## src/rtl/ps2_pkg.sv

```systemverilog
// Shared types and constants for the PS/2 receiver slice.
package ps2_pkg;

  typedef enum logic [1:0] {
    ST_IDLE,
    ST_DATA,
    ST_PARITY,
    ST_STOP
  } ps2_state_e;

  localparam logic [7:0]  PS2_PFX_EXT    = 8'hE0;
  localparam logic [7:0]  PS2_PFX_BRK    = 8'hF0;
  localparam int unsigned PS2_FRAME_BITS = 11;
  // start, parity and stop surround the payload
  localparam int unsigned PS2_DATA_BITS  = PS2_FRAME_BITS - 3;

  typedef struct packed {
    logic       ext;
    logic       brk;
    logic [7:0] code;
  } key_event_t;

endpackage

```

## src/rtl/ps2_filter.sv

```systemverilog
// Two-flop synchroniser followed by a stability filter for one PS/2 pin.
// The filtered level only moves after FILTER_LEN consecutive equal samples.
module ps2_filter #(
  parameter int unsigned FILTER_LEN = 8
) (
  input  logic clk,
  input  logic rst,
  input  logic pin,
  output logic level
);

  localparam int unsigned CW = $clog2(FILTER_LEN);

  logic          sync1_q, sync1_d;
  logic          sync2_q, sync2_d;
  logic          level_q, level_d;
  logic [CW-1:0] cnt_q,   cnt_d;

  // Synchroniser shift and run-length count of samples disagreeing with level
  always_comb begin
    sync1_d = pin;
    sync2_d = sync1_q;
    level_d = level_q;
    cnt_d   = '0;
    if (sync2_q != level_q) begin
      if (cnt_q == CW'(FILTER_LEN - 1)) begin
        level_d = sync2_q;
      end else begin
        cnt_d = cnt_q + 1'b1;
      end
    end
  end

  // Pin state registers; idle bus level is high
  always_ff @(posedge clk) begin
    if (rst) begin
      sync1_q <= 1'b1;
      sync2_q <= 1'b1;
      level_q <= 1'b1;
      cnt_q   <= '0;
    end else begin
      sync1_q <= sync1_d;
      sync2_q <= sync2_d;
      level_q <= level_d;
      cnt_q   <= cnt_d;
    end
  end

  assign level = level_q;

endmodule

```

## src/rtl/ps2_rx_fifo.sv

```systemverilog
// PS/2 keyboard receiver: pin filtering, frame checking, E0/F0 prefix folding
// and a show-ahead event FIFO with a valid/ready consumer port.
// Optional feature macro: PS2_PARITY_CHECK_EN (enforce odd parity).
module ps2_rx_fifo
  import ps2_pkg::*;
#(
  parameter int unsigned FILTER_LEN  = 8,
  parameter int unsigned TIMEOUT_CYC = 50000,
  parameter int unsigned FIFO_DEPTH  = 8
) (
  input  logic                          clk,
  input  logic                          rst,
  input  logic                          PS2_clk,
  input  logic                          PS2_data,
  output logic                          key_valid,
  input  logic                          key_ready,
  output logic [7:0]                    key_code,
  output logic                          key_ext,
  output logic                          key_break,
  output logic [$clog2(FIFO_DEPTH):0]   fifo_count,
  output logic                          overflow,
  output logic                          frame_err
);

`ifdef PS2_PARITY_CHECK_EN
  localparam bit PAR_EN = 1'b1;
`else
  localparam bit PAR_EN = 1'b0;
`endif

  localparam int unsigned AW = $clog2(FIFO_DEPTH);
  localparam int unsigned CW = AW + 1;
  localparam int unsigned TW = $clog2(TIMEOUT_CYC + 1);

  logic clk_lvl, data_lvl, strobe, parity_ok;

  ps2_filter #(.FILTER_LEN(FILTER_LEN)) u_clk_filt (
    .clk(clk), .rst(rst), .pin(PS2_clk), .level(clk_lvl)
  );
  ps2_filter #(.FILTER_LEN(FILTER_LEN)) u_data_filt (
    .clk(clk), .rst(rst), .pin(PS2_data), .level(data_lvl)
  );

  ps2_state_e    state_q, state_d;
  logic          clk_prev_q, clk_prev_d;
  logic [2:0]    bitcnt_q, bitcnt_d;
  logic [7:0]    shift_q, shift_d;
  logic          parity_q, parity_d;
  logic [TW-1:0] tmo_q, tmo_d;
  logic          acc_valid_q, acc_valid_d;
  logic [7:0]    acc_byte_q, acc_byte_d;
  logic          err_q, err_d;
  logic          ext_q, ext_d, brk_q, brk_d;
  key_event_t    mem_q [FIFO_DEPTH];
  key_event_t    mem_d [FIFO_DEPTH];
  logic [AW-1:0] wptr_q, wptr_d, rptr_q, rptr_d;
  logic [CW-1:0] count_q, count_d;
  logic          push, pop, full, wr;
  key_event_t    ev, head;

  assign strobe    = clk_prev_q & ~clk_lvl;
  assign parity_ok = !PAR_EN || (^{shift_q, parity_q});

  // Frame FSM: next state, shift register and inactivity timeout
  always_comb begin
    clk_prev_d  = clk_lvl;
    state_d     = state_q;
    bitcnt_d    = bitcnt_q;
    shift_d     = shift_q;
    parity_d    = parity_q;
    acc_valid_d = 1'b0;
    acc_byte_d  = acc_byte_q;
    err_d       = 1'b0;
    tmo_d       = '0;
    if (state_q != ST_IDLE && !strobe) tmo_d = tmo_q + 1'b1;
    if (strobe) begin
      case (state_q)
        ST_IDLE: begin
          if (data_lvl) begin
            err_d = 1'b1;
          end else begin
            state_d  = ST_DATA;
            bitcnt_d = '0;
          end
        end
        ST_DATA: begin
          shift_d  = {data_lvl, shift_q[7:1]};
          bitcnt_d = bitcnt_q + 1'b1;
          if (bitcnt_q == 3'(PS2_DATA_BITS - 1)) state_d = ST_PARITY;
        end
        ST_PARITY: begin
          parity_d = data_lvl;
          state_d  = ST_STOP;
        end
        ST_STOP: begin
          state_d = ST_IDLE;
          if (data_lvl && parity_ok) begin
            acc_valid_d = 1'b1;
            acc_byte_d  = shift_q;
          end else begin
            err_d = 1'b1;
          end
        end
        default: state_d = ST_IDLE;
      endcase
    end else if (state_q != ST_IDLE && tmo_q == TW'(TIMEOUT_CYC - 1)) begin
      state_d = ST_IDLE;
      err_d   = 1'b1;
      tmo_d   = '0;
    end
  end

  // Prefix folding and FIFO bookkeeping
  always_comb begin
    ext_d   = ext_q;
    brk_d   = brk_q;
    push    = 1'b0;
    ev      = '{ext: ext_q, brk: brk_q, code: acc_byte_q};
    if (err_q) begin
      ext_d = 1'b0;
      brk_d = 1'b0;
    end else if (acc_valid_q) begin
      if (acc_byte_q == PS2_PFX_EXT) begin
        ext_d = 1'b1;
      end else if (acc_byte_q == PS2_PFX_BRK) begin
        brk_d = 1'b1;
      end else begin
        push  = 1'b1;
        ext_d = 1'b0;
        brk_d = 1'b0;
      end
    end
    key_valid = (count_q != '0);
    pop       = key_valid & key_ready;
    full      = (count_q == CW'(FIFO_DEPTH));
    // a pop frees the slot the same cycle, so a full FIFO still accepts
    wr        = push & (~full | pop);
    overflow  = push & full & ~pop;
    mem_d     = mem_q;
    wptr_d    = wptr_q;
    rptr_d    = rptr_q;
    if (wr) begin
      mem_d[wptr_q] = ev;
      wptr_d        = wptr_q + 1'b1;
    end
    if (pop) rptr_d = rptr_q + 1'b1;
    count_d = count_q + CW'(wr) - CW'(pop);
    head    = key_valid ? mem_q[rptr_q] : '0;
  end

  // State registers
  always_ff @(posedge clk) begin
    if (rst) begin
      clk_prev_q  <= 1'b1;
      state_q     <= ST_IDLE;
      bitcnt_q    <= '0;
      shift_q     <= '0;
      parity_q    <= 1'b0;
      tmo_q       <= '0;
      acc_valid_q <= 1'b0;
      acc_byte_q  <= '0;
      err_q       <= 1'b0;
      ext_q       <= 1'b0;
      brk_q       <= 1'b0;
      mem_q       <= '{default: '0};
      wptr_q      <= '0;
      rptr_q      <= '0;
      count_q     <= '0;
    end else begin
      clk_prev_q  <= clk_prev_d;
      state_q     <= state_d;
      bitcnt_q    <= bitcnt_d;
      shift_q     <= shift_d;
      parity_q    <= parity_d;
      tmo_q       <= tmo_d;
      acc_valid_q <= acc_valid_d;
      acc_byte_q  <= acc_byte_d;
      err_q       <= err_d;
      ext_q       <= ext_d;
      brk_q       <= brk_d;
      mem_q       <= mem_d;
      wptr_q      <= wptr_d;
      rptr_q      <= rptr_d;
      count_q     <= count_d;
    end
  end

  assign key_code   = head.code;
  assign key_ext    = head.ext;
  assign key_break  = head.brk;
  assign fifo_count = count_q;
  assign frame_err  = err_q;

endmodule
```

## config.mk

```make
export PLATFORM = asap7
export DESIGN_NAME = ps2_rx_fifo
export DESIGN_NICKNAME = d
export VERILOG_FILES = /design/src/rtl/ps2_pkg.sv /design/src/rtl/ps2_filter.sv /design/src/rtl/ps2_rx_fifo.sv
export SDC_FILE = /design/constraint.sdc
export NUM_CORES = 1
export LEC_CHECK = 0
export ABC_CLOCK_PERIOD_IN_PS = 520
export BUFFER_PORTS_ARGS = -buffer_cell BUFx2_ASAP7_75t_R
export CORE_UTILIZATION = 64
export CORNER = WC
export CTS_BUF_LIST = BUFx4_ASAP7_75t_R
export DETAILED_ROUTE_END_ITERATION = 10
export GPL_ROUTABILITY_DRIVEN = 0
export PLACE_DENSITY_LB_ADDON = 0.25
export SLEW_MARGIN = 20
export SYNTH_ARGS = -nofsm -noshare
export SYNTH_HDL_FRONTEND = slang
export SYNTH_HIERARCHICAL = 1
export SYNTH_MINIMUM_KEEP_SIZE = 0
export SYNTH_SLANG_ARGS = --single-unit
```

## constraint.sdc

```tcl
# times in ps, capacitances in fF
create_clock -name clk -period 520 [get_ports clk]
set_input_delay 52 -clock clk [delete_from_list [all_inputs] [get_ports clk]]
set_output_delay 52 -clock clk [all_outputs]
set_load 1 [all_outputs]
```

==> flow_summary_export.csv, run 1 <==
group,metric,value,unit
yosys,synth-seq-area-share,38.85,%
yosys,syn_avg_cell_area,0.1212,sq um
timing,finalCritPeriodShare,103.3,%
detailed_routing,viasPerCell,7.652,
detailed_routing,drt_iter0_drc,326,
cells_and_area,drive_gt1_share,33.98,%
min_path,hold_path.class,"input pin to flip-flop",
yosys,yosysUniqueCellTypes,31,
detailed_routing,dr_total_vias,7070,
floorplan,row_count,47,
clock_tree,cts_buffer_depth,2,
clock_tree,cts_tree,"done",
detailed_routing,top_layer_used,"M5",
yosys,synthCells,892,
yosys,postSynth.asyncResetShare,0,%
run,cap_viol_max_count,0,
pwr,power.share.switching,28.72,%
yosys,synth.largest_area_cell,"DFFHQNx1",
yosys,yosysTopAreaCellShare,38.85,%
placed_design,dpl_cell_area,103.3,sq um
critical_path,critPathMaxStageDelay,102,ps
detailed_routing,wl_m2,718,microns
global_route,globalRouteOverflowTotal,0,
yosys,synth_top_cells_by_area,"DFFHQNx1 (39%), OA211x2 (14%), BUFx2 (9.1%), NAND2x1 (6.3%), AO21x1 (5.4%)",
cells_and_area,nets,824,
clock_tree,cts_made_buffers,17,
critical_path,worst-endpoint-required,468,ps
pwr,pwr-share-clk,27.9,%
yosys,syn-num-nets,898,
pwr,peakVddDrop,1.783,mV
floorplan,fp.dieH,15.00,microns
global_route,grt_first_pass_wirelength,3.176,mm
pwr,power.share.sequential,49.9,%
detailed_routing,wl_per_cell,2.148,microns
timing,tightest_slew,172.5,ps
critical_path,startpoint_type,"flip-flop",
floorplan,io_pins,22,
timing,finClkSkew,7.939,ps
global_route,grt_max_degree,51,
yosys,synth-main-ff-cell,"DFFHQNx1",
timing,relSlewSlack,46.09,%
clock_tree,cts_root_buffer,"BUFx4",
detailed_routing,drc_errors,0,
critical_path,slowest_stage,"DFFHQNx2",
timing,hold_violations,0,
critical_path,worstPathMaxFanout,5,
detailed_routing,firstDrtPassIters,4,
cells_and_area,fin_area,107.9,sq um
clock_tree,cts.sink_count,144,
outcome,outcome,"finished with violations",
pwr,p_int,0.3829,mW
clock_tree,cts.clk_slew.worst_paths,37,ps
timing,setup_tns,-143.0,ps
cells_and_area,fill_cells,875,
timing,worst_slack,-17.07,ps
clock_tree,h-tree-depth,4,
critical_path,cp.arrival,485,ps
floorplan,die-area,224.9,sq um
timing,maxSlewViolCount,0,
placed_design,port_buffers,21,
yosys,yosysWarnings,34,
pwr,power_switching,0.1549,mW
timing,timing.fmax,1862,MHz
cells_and_area,final_util,65.60,%
detailed_routing,drtAntennaViolNets,0,
pwr,power,0.5393,mW
floorplan,core-area,164.5,sq um
pwr,power_density,4999,mW/mm^2
critical_path,cp-end-kind,"primary output",
yosys,ys_ff_latch,144,
cells_and_area,diodes,0,
critical_path,rrSetupSlack,32,ps
cells_and_area,area_delta_synth_final,-0.1887,%
outcome,violations,"negative setup slack",
global_route,grt_pass1_vias,6575,
critical_path,path_class,"flip-flop to primary output",
detailed_routing,dr_wl_m4,160,microns
yosys,syn-cell-area,108.1,sq um
global_route,grt_usage,10.90,%
detailed_routing,drt_wl_total,1.985,mm
pwr,leakage,1481,nW
placed_design,place_ws,33.96,ps
detailed_routing,wl_m3,1.075,mm
placed_design,hpwlAfterDp,1.368,mm
pwr,comb_power_share,22.2,%
timing,finalSetupViolCount,10,
timing,rsz0062_at_grt,"yes",
floorplan,initial_core_util,65.73,%
floorplan,die_w,15.00,microns
timing,fin_crit,537.1,ps
clock_tree,insertion_delay,110,ps
critical_path,crit_chain,"BUFx6f -> BUFx6f -> NAND2x1 -> OA211x2 -> OR3x1 -> OA211x2 -> BUFx2",
-- timing repair --
action	4_1_cts	5_1_grt
setup buffers	4	0
cloned	3	0
setup endpoints to repair	10	10
hold buffers	4	0
gates resized for setup	23	4
pin swaps	0	2
hold endpoints to repair	2	0
-- power by group through the flow --
stage | Combinational (mW) | Sequential (mW) | Clock, mW
4_1_cts | 0.119 | 0.269 | 0.151
5_1_grt | 0.125 | 0.269 | 0.159
2_1_floorplan | 0.0907 | 0.279 | 0
3_3_place_gp | 0.102 | 0.280 | 0
6_report | 0.120 | 0.269 | 0.150
3_5_place_dp | 0.103 | 0.280 | 0
-- flip-flops by register name, indices dropped and copies added, names as in the netlist, 3 cells and up --
name               flops
acc_byte_q             8
u_data_filt/cnt_q      3
fifo_count             4
tmo_q                 16
u_clk_filt/cnt_q       3
mem_q                 80
bitcnt_q               3
shift_q                8
wptr_q                 3
rptr_q                 3
-- area by class of cell --
cell class                 instances  area [sq um]  share of cell area (%)
multi-input combinational        493         50.42                   46.73
sequential                       144         42.02                   38.95
timing repair buffer              57         5.205                   4.824
inverter                         105         4.680                   4.338
tap                               94         2.741                   2.541
clock buffer                      19         1.939                   1.797
clock inverter                    12        0.8894                  0.8243
-- cells in the mapped netlist (5+ instances only) --
master and number:
AOI21x1 7, NAND2x1 78, AND4x1 8, AO21x1 67, NOR2x1 19, OR2x2 17
INVx1 105, AND2x2 19, OR4x1 5, OA211x2 129, OA21x2 6, AND3x1 36
AOI211x1 10, OR3x1 46, OAI21x1 14, DFFHQNx1 144, OR5x1 5, BUFx3 15
BUFx2 135, XOR2x2 7
-- metal layers --
layer  track usage (%)  vias to the layer above
M1                   -                     2798
M5               2.509                        0
M3               23.80                      390
M2               23.74                     3856
M6                   0                        0
M7                   0                        -
M4               2.429                       26
-- cell usage in the layout, fill, tap and decap left out, types with 6 or more instances in the layout --
master    Yosys  layout
AOI21x1       7       7
BUFx4         0      20
AND3x1       36      36
AND2x2       19      19
NOR2x1       19      19
OA21x2        6       6
AND4x1        8       8
AO21x1       67      67
OA211x2     129     129
BUFx3        15       7
AOI211x1     10      10
INVx1       105     102
INVx2         0       6
DFFHQNx1    144     142
OR3x1        46      46
OR2x2        17      17
BUFx2       135      40
XOR2x2        7       7
NAND2x1      78      77
OAI21x1      14      14
-- worst max-delay path: cells and delay by family (launching register included) --
family / cells / cell delay, ps
AOI/OAI and AO/OA: 2 / 108
buffers and inverters: 3 / 103
DFF: 1 / 102
and+or+nand+nor: 2 / 59
-- kinds of logic after synthesis --
kind of cell	synth area share, %
XOR/XNOR	1.794
flip-flops	38.85
adder cells (fa/ha/maj)	0.1888
buffers and inverters	14.57
AO/OA/AOI/OAI	24.12
AND/OR/NAND/NOR	20.49
-- final timing paths --
check,from,end,cells past startpoint
max,rptr_q[0],key_code[4],7
min,rst,tmo_q[1],3
max reg2reg,acc_byte_q[0],fifo_count[2],8
min reg2reg,u_clk_filt/sync1_q,u_clk_filt/sync2_q,1
-- per-stage QoR --
stage	hold WS (ps)	instances
global route	9.966	924
floorplan	64.29	892
detailed placement	69.34	882
finish	15.65	924
global placement	67.90	882
CTS	10.44	924
Power figures use the tool's default switching activity.
==> run 2, diff against run 1 <==
CORE_UTILIZATION = 50   (was 64)
==> run 2 against run 1 <==
Against the previous run: the run still ends with negative setup slack unresolved; via count increased by 0.21%; power increased by 2.8%; routed wire length increased by 1.3%; global-route usage decreased by 2.1 points; combinational power about the same; clock-buffer cell count decreased by 1; worst hold slack got worse by 3.0 ps; die area increased by 24%; clock power increased by 9%; critical endpoint unchanged; largest cell class unchanged; largest power group unchanged; highest routed layer unchanged.
==> flow_summary_export.csv, run 2 (synthesized netlist as in run 1, its figures left out) <==
group,metric,value,unit
cells_and_area,final_common_cell,"DFFHQNx1",
cells_and_area,area_delta_synth_final,1.295,%
clock_tree,cts_root_buffer,"BUFx4",
timing,hold_violations,0,
detailed_routing,drt_wl_total,2.011,mm
detailed_routing,dr_total_vias,7085,
floorplan,fp.dieH,16.70,microns
clock_tree,cts.sink_count,144,
pwr,peakVddDrop,1.730,mV
timing,maxSlewViolCount,0,
detailed_routing,drtAntennaViolNets,0,
floorplan,io_pins,22,
timing,finalCritPeriodShare,102.4,%
detailed_routing,viasPerCell,7.537,
run,cap_viol_max_count,0,
cells_and_area,top_register,"mem_q",
pwr,power_density,5062,mW/mm^2
cells_and_area,stdcell_count,940,
global_route,top_usage_layer,"M2",
global_route,grt_pass1_vias,6574,
timing,finalSetupViolCount,10,
floorplan,die_w,16.70,microns
critical_path,startpoint_type,"flip-flop",
global_route,grt_max_degree,40,
timing,rsz0062_at_grt,"yes",
timing,relSlewSlack,45.72,%
min_path,hold_path.class,"input pin to flip-flop",
clock_tree,insertion_delay,113,ps
global_route,grt_use_m2,20.23,%
critical_path,cp_common_cell,"OA211x2",
critical_path,r2r_start,"acc_byte_q[0]",
global_route,grt_usage,8.835,%
min_path,holdPathEnd,"rptr_q[0]",
cells_and_area,drive_gt1_share,34.01,%
critical_path,slowest_stage,"DFFHQNx2",
timing,timing.fmax,1878,MHz
detailed_routing,firstDrtPassIters,3,
min_path,hp-start,"rst",
clock_tree,cts.clk_slew.worst_paths,42,ps
critical_path,critPathMaxStageDelay,99,ps
pwr,leakage,1501,nW
timing,setup_tns,-107.5,ps
outcome,outcome,"finished with violations",
floorplan,row_count,54,
clock_tree,cts_made_buffers,17,
critical_path,cp-end-kind,"primary output",
detailed_routing,drt_iter0_drc,211,
critical_path,path_class,"flip-flop to primary output",
critical_path,worstPathMaxFanout,25,
floorplan,initial_core_util,50.66,%
placed_design,dpl.cell_count,897,
floorplan,core-area,213.4,sq um
global_route,grtUsagem4,2.876,%
timing,worst_slack,-12.48,ps
min_path,holdPathStages,3,
global_route,m3_usage,18.22,%
critical_path,rrSetupSlack,28,ps
cells_and_area,nets,825,
cells_and_area,diodes,0,
cells_and_area,largest_register_ffs,80,
placed_design,port_buffers,21,
timing,fin_crit,532.5,ps
critical_path,reg2reg_depth,8,
detailed_routing,drc_errors,0,
critical_path,worst-endpoint-required,468,ps
critical_path,r2r-end,"fifo_count[2]",
cells_and_area,largest_registers,"mem_q: 80 flops, tmo_q: 16 flops",
timing,tightest_slew,173.7,ps
global_route,grt_first_pass_wirelength,3.227,mm
clock_tree,cts_tree,"done",
cells_and_area,final_cell_mix,"DFFHQNx1 (142), OA211x2 (129), INVx1 (102), NAND2x1 (78), AO21x1 (67)",
global_route,globalRouteOverflowTotal,0,
critical_path,crit_chain,"BUFx6f -> BUFx12f -> OA211x2 -> OR3x1 -> OA211x2 -> BUFx3",
clock_tree,cts_buffer_depth,2,
timing,finClkSkew,9.489,ps
floorplan,die-area,279.0,sq um
clock_tree,h-tree-depth,4,
placed_design,hpwlAfterDp,1.380,mm
detailed_routing,wl_per_cell,2.139,microns
outcome,violations,"negative setup slack",
critical_path,cp.arrival,480,ps
## run 2: area by class of cell
cell class / instances / area [sq um]
clock inverter: 14 / 1.925
clock buffer: 18 / 1.837
multi-input combinational: 493 / 50.36
sequential: 144 / 42.02
timing repair buffer: 58 / 5.540
tap: 108 / 3.149
inverter: 105 / 4.666
fill: 1107 / 103.9
## run 2: power by group
group | leakage (nW) | switching [mW] | internal [mW]
clock | 50.9 | 0.103 | 0.0607
sequential | 369 | 0.00285 | 0.264
combinational | 1080 | 0.0605 | 0.0611
## run 2: worst max-delay path, delay by kind of cell, from the launching register on
family | cells | cell delay, ps
AO/OA/AOI/OAI | 2 | 108
AND/OR/NAND/NOR | 1 | 45
flip-flops | 1 | 99
buffers and inverters | 3 | 111
## run 2: worst max path at each step
stage                          endpoint  depth (start not counted)           from
after floorplan           fifo_count[2]                          8  acc_byte_q[0]
after global placement    fifo_count[2]                          8  acc_byte_q[0]
after detailed placement  fifo_count[2]                          8  acc_byte_q[0]
after CTS                   key_code[4]                          7      rptr_q[0]
after global routing        key_code[4]                          7      rptr_q[0]
final                       key_code[4]                          6      rptr_q[0]
## run 2: repair_timing
item | CTS | global route
hold buffers | 4 | 0
setup buffers | 4 | 0
pin swaps | 1 | 0
gates resized for setup | 30 | 0
endpoints found under the hold margin | 2 | 0
gates cloned | 3 | 0
setup endpoints to repair | 10 | 10
## run 2: layer usage
layer	wire, microns	up-vias
M7	0	-
M6	0	0
M5	21	0
M4	180	28
M3	1004	361
M2	804	3894
M1	-	2802
## run 2: through the flow
stage | utilization (%) | setup WS, ps | cell area, sq um | power, mW | hold WS [ps]
3_5_place_dp | 48.61 | 35.61 | 103.7 | 0.3831 | 69.25
3_3_place_gp | 48.61 | 41.73 | 103.7 | 0.3819 | 69.14
6_report | 51.32 | -12.48 | 109.5 | 0.5543 | 12.69
4_1_cts | 51.32 | -13.66 | 109.5 | 0.5561 | 9.013
2_1_floorplan | - | 27.16 | 108.1 | 0.3694 | 64.29
5_1_grt | 51.32 | -31.56 | 109.5 | 0.5701 | 5.807
==> run 3, diff against run 2 <==
ABC_AREA = 1   (was unset)
SYNTH_HIERARCHICAL = unset   (was 1)
SYNTH_MINIMUM_KEEP_SIZE = unset   (was 0)
==> run 3 against run 2 <==
Against the previous run: the flow now finishes without violations; sequential power is essentially flat; global-route usage shrank 0.54 points; core utilization grew 1.8 points; register-to-register slack barely moved; fmax rose by 6.4%; clock power shrank 5%; critical path type unchanged; largest power group unchanged; routed wire length down 12%; largest cell class unchanged.
==> flow_summary_export.csv, run 3 <==
group,metric,value,unit
timing,setup_tns,0,ps
floorplan,initial_core_util,50.54,%
detailed_routing,drt_wl_total,1.771,mm
timing,finalSetupViolCount,0,
placed_design,dpl.cell_count,891,
global_route,grt_first_pass_wirelength,2.856,mm
cells_and_area,largest_registers,"mem_q: 80 flops, tmo_q: 16 flops",
pwr,power.share.switching,30.59,%
yosys,yosysUniqueCellTypes,33,
timing,worst_slack,19.44,ps
pwr,peakVddDrop,1.677,mV
cells_and_area,largest_register_ffs,80,
timing,finClkSkew,7.904,ps
global_route,grt_max_degree,44,
cells_and_area,drive_gt1_share,33.97,%
yosys,ys_ff_latch,144,
critical_path,worstPathMaxFanout,4,
pwr,p_int,0.3806,mW
global_route,globalRouteOverflowTotal,0,
timing,maxSlewViolCount,0,
critical_path,worst-endpoint-required,468,ps
floorplan,io_pins,22,
floorplan,fp.dieH,16.41,microns
yosys,synth_top_cells_by_area,"DFFHQNx1 (40%), OA21x2 (11%), AOI21x1 (9.9%), INVx1 (5.5%), AO21x1 (4.7%)",
detailed_routing,dr_total_vias,6463,
yosys,synthCells,819,
yosys,syn-num-nets,825,
detailed_routing,drc_errors,0,
clock_tree,cts_tree,"done",
timing,rsz0062_at_grt,"no",
yosys,yosysTopAreaCellShare,40.42,%
floorplan,die-area,269.4,sq um
cells_and_area,area_delta_synth_final,5.053,%
yosys,syn_avg_cell_area,0.1268,sq um
placed_design,hpwlAfterDp,1.214,mm
detailed_routing,firstDrtPassIters,4,
clock_tree,h-tree-depth,4,
global_route,grt_usage,8.292,%
timing,timing.fmax,1998,MHz
cells_and_area,nets,835,
placed_design,dpl_cell_area,102.9,sq um
cells_and_area,diodes,0,
yosys,synth.largest_area_cell,"DFFHQNx1",
clock_tree,cts_made_buffers,17,
global_route,grt_pass1_vias,6069,
placed_design,port_buffers,21,
clock_tree,cts.clk_slew.worst_paths,38,ps
yosys,postSynth.asyncResetShare,0,%
cells_and_area,top_register,"mem_q",
critical_path,cp-end-kind,"primary output",
floorplan,core-area,205.5,sq um
cells_and_area,fill_cells,1069,
detailed_routing,drtAntennaViolNets,0,
pwr,pwr-share-clk,28.3,%
yosys,yosysWarnings,1,
clock_tree,cts.sink_count,144,
critical_path,path_class,"flip-flop to primary output",
yosys,synth_comb_area_leader,"compound AO/OA/AOI/OAI gates",
pwr,power_density,5043,mW/mm^2
placed_design,place_ws,30.66,ps
cells_and_area,stdcell_count,948,
critical_path,cp.arrival,449,ps
floorplan,die_w,16.41,microns
yosys,synth_most_common_cell,"DFFHQNx1",
yosys,synthSimpleGateAreaFrac,13.71,%
yosys,synth-seq-area-share,40.42,%
timing,fin_crit,500.6,ps
floorplan,row_count,53,
pwr,comb_power_share,22.9,%
pwr,leakage,1417,nW
detailed_routing,drt_iter0_drc,155,
yosys,yosys.area_share.adder,0.1965,%
outcome,outcome,"completed",
critical_path,startpoint_type,"flip-flop",
cells_and_area,fin_area,109.1,sq um
clock_tree,cts_root_buffer,"BUFx4",
detailed_routing,viasPerCell,6.818,
timing,hold-worst-slack,20.65,ps
pwr,power.share.sequential,48.8,%
run,cap_viol_max_count,0,
detailed_routing,wl_per_cell,1.868,microns
min_path,hold_path.class,"input pin to flip-flop",
yosys,synth_compound_area_share,31.99,%
clock_tree,cts_buffer_depth,2,
yosys,synth_xor_area_share,1.081,%
yosys,syn-cell-area,103.9,sq um
clock_tree,insertion_delay,111,ps
timing,finalCritPeriodShare,96.26,%
cells_and_area,final_cell_mix,"DFFHQNx1 (144), INVx1 (126), OA21x2 (113), AOI21x1 (88), AO21x1 (56)",
cells_and_area,final_common_cell,"DFFHQNx1",
timing,hold_violations,0,
timing,relSlewSlack,36.84,%
yosys,synthTopCellsByCount,"DFFHQNx1 (144), INVx1 (131), OA21x2 (113)",
timing,tightest_slew,202.1,ps
yosys,synth-main-ff-cell,"DFFHQNx1",
pwr,power_switching,0.1684,mW
## run 3: changes by cell type in the layout (fill, tap and decap cells not counted), moves of 11 or more
cell,previous run,this run
NAND2x1,78,45
AOI21x1,7,88
AND3x1,36,24
INVx1,102,126
OR2x2,17,2
BUFx2,36,52
AO21x1,67,56
OA21x2,6,113
OA211x2,129,25
OR3x1,46,13
## run 3: per-layer routing
layer,vias up,wire length (microns),global-route usage (%)
M7,-,0,0
M5,0,20,1.808
M4,17,119,2.230
M3,229,893,16.86
M6,0,0,0
M1,2684,-,-
M2,3533,738,19.41
## run 3: cell type report
type	instances	area, sq um	area share [%]
Clock buffer	18	1.837	1.683
Clock inverter	14	1.341	1.229
Inverter	132	5.861	5.371
Multi-Input combinational cell	468	49.00	44.90
Sequential cell	144	41.99	38.48
Tap cell	106	3.091	2.832
Timing Repair Buffer	66	6.007	5.504
## run 3: per-stage QoR
| stage | total power, mW | utilization, % |
|---|---|---|
| after floorplan | 0.3744 | - |
| after global placement | 0.3941 | 50.06 |
| after detailed placement | 0.3952 | 50.06 |
| after CTS | 0.5471 | 52.06 |
| after global routing | 0.5673 | 53.09 |
| final | 0.5503 | 53.09 |
## run 3: cell families after synthesis
group | count (synthesis)
DFF | 144
AOI/OAI and AO/OA | 305
buffers and inverters | 208
and+or+nand+nor | 154
xor gates and xnor gates | 7
adders and majority gates | 1
## run 3: final timing paths
check	startpoint	endpoint	slack, ps	depth (start not counted)
worst min-delay path	rst	frame_err	21	4
worst min register to register	u_clk_filt.sync1_q	u_clk_filt.sync2_q	68	1
worst max register to register	acc_byte_q[4]	fifo_count[2]	28	12
worst max-delay path	rptr_q[0]	key_code[7]	19	6
## run 3: timing repair
item | 4_1_cts | 5_1_grt
endpoints found under the hold margin | 8 | 0
setup buffers | 4 | 9
resized for setup | 6 | 12
setup endpoints to repair | 10 | 11
pin swaps | 0 | 2
gates cloned | 0 | 1
hold buffers | 7 | 0
## run 3: power by group through the flow
| stage | Sequential, mW | Clock (mW) | Combinational (mW) |
|---|---|---|---|
| final | 0.268 | 0.156 | 0.126 |
| after CTS | 0.268 | 0.158 | 0.121 |
| after global placement | 0.281 | 0 | 0.113 |
| after floorplan | 0.280 | 0 | 0.0945 |
| after global routing | 0.268 | 0.166 | 0.133 |
| after detailed placement | 0.281 | 0 | 0.114 |
## run 3: critical path: stages (launching register included)
cell and delay, ps:
DFFHQNx1 91, BUFx3 48, INVx2 24, OR3x1 45, OA211x2 56, AOI221x1 34, BUFx2 40
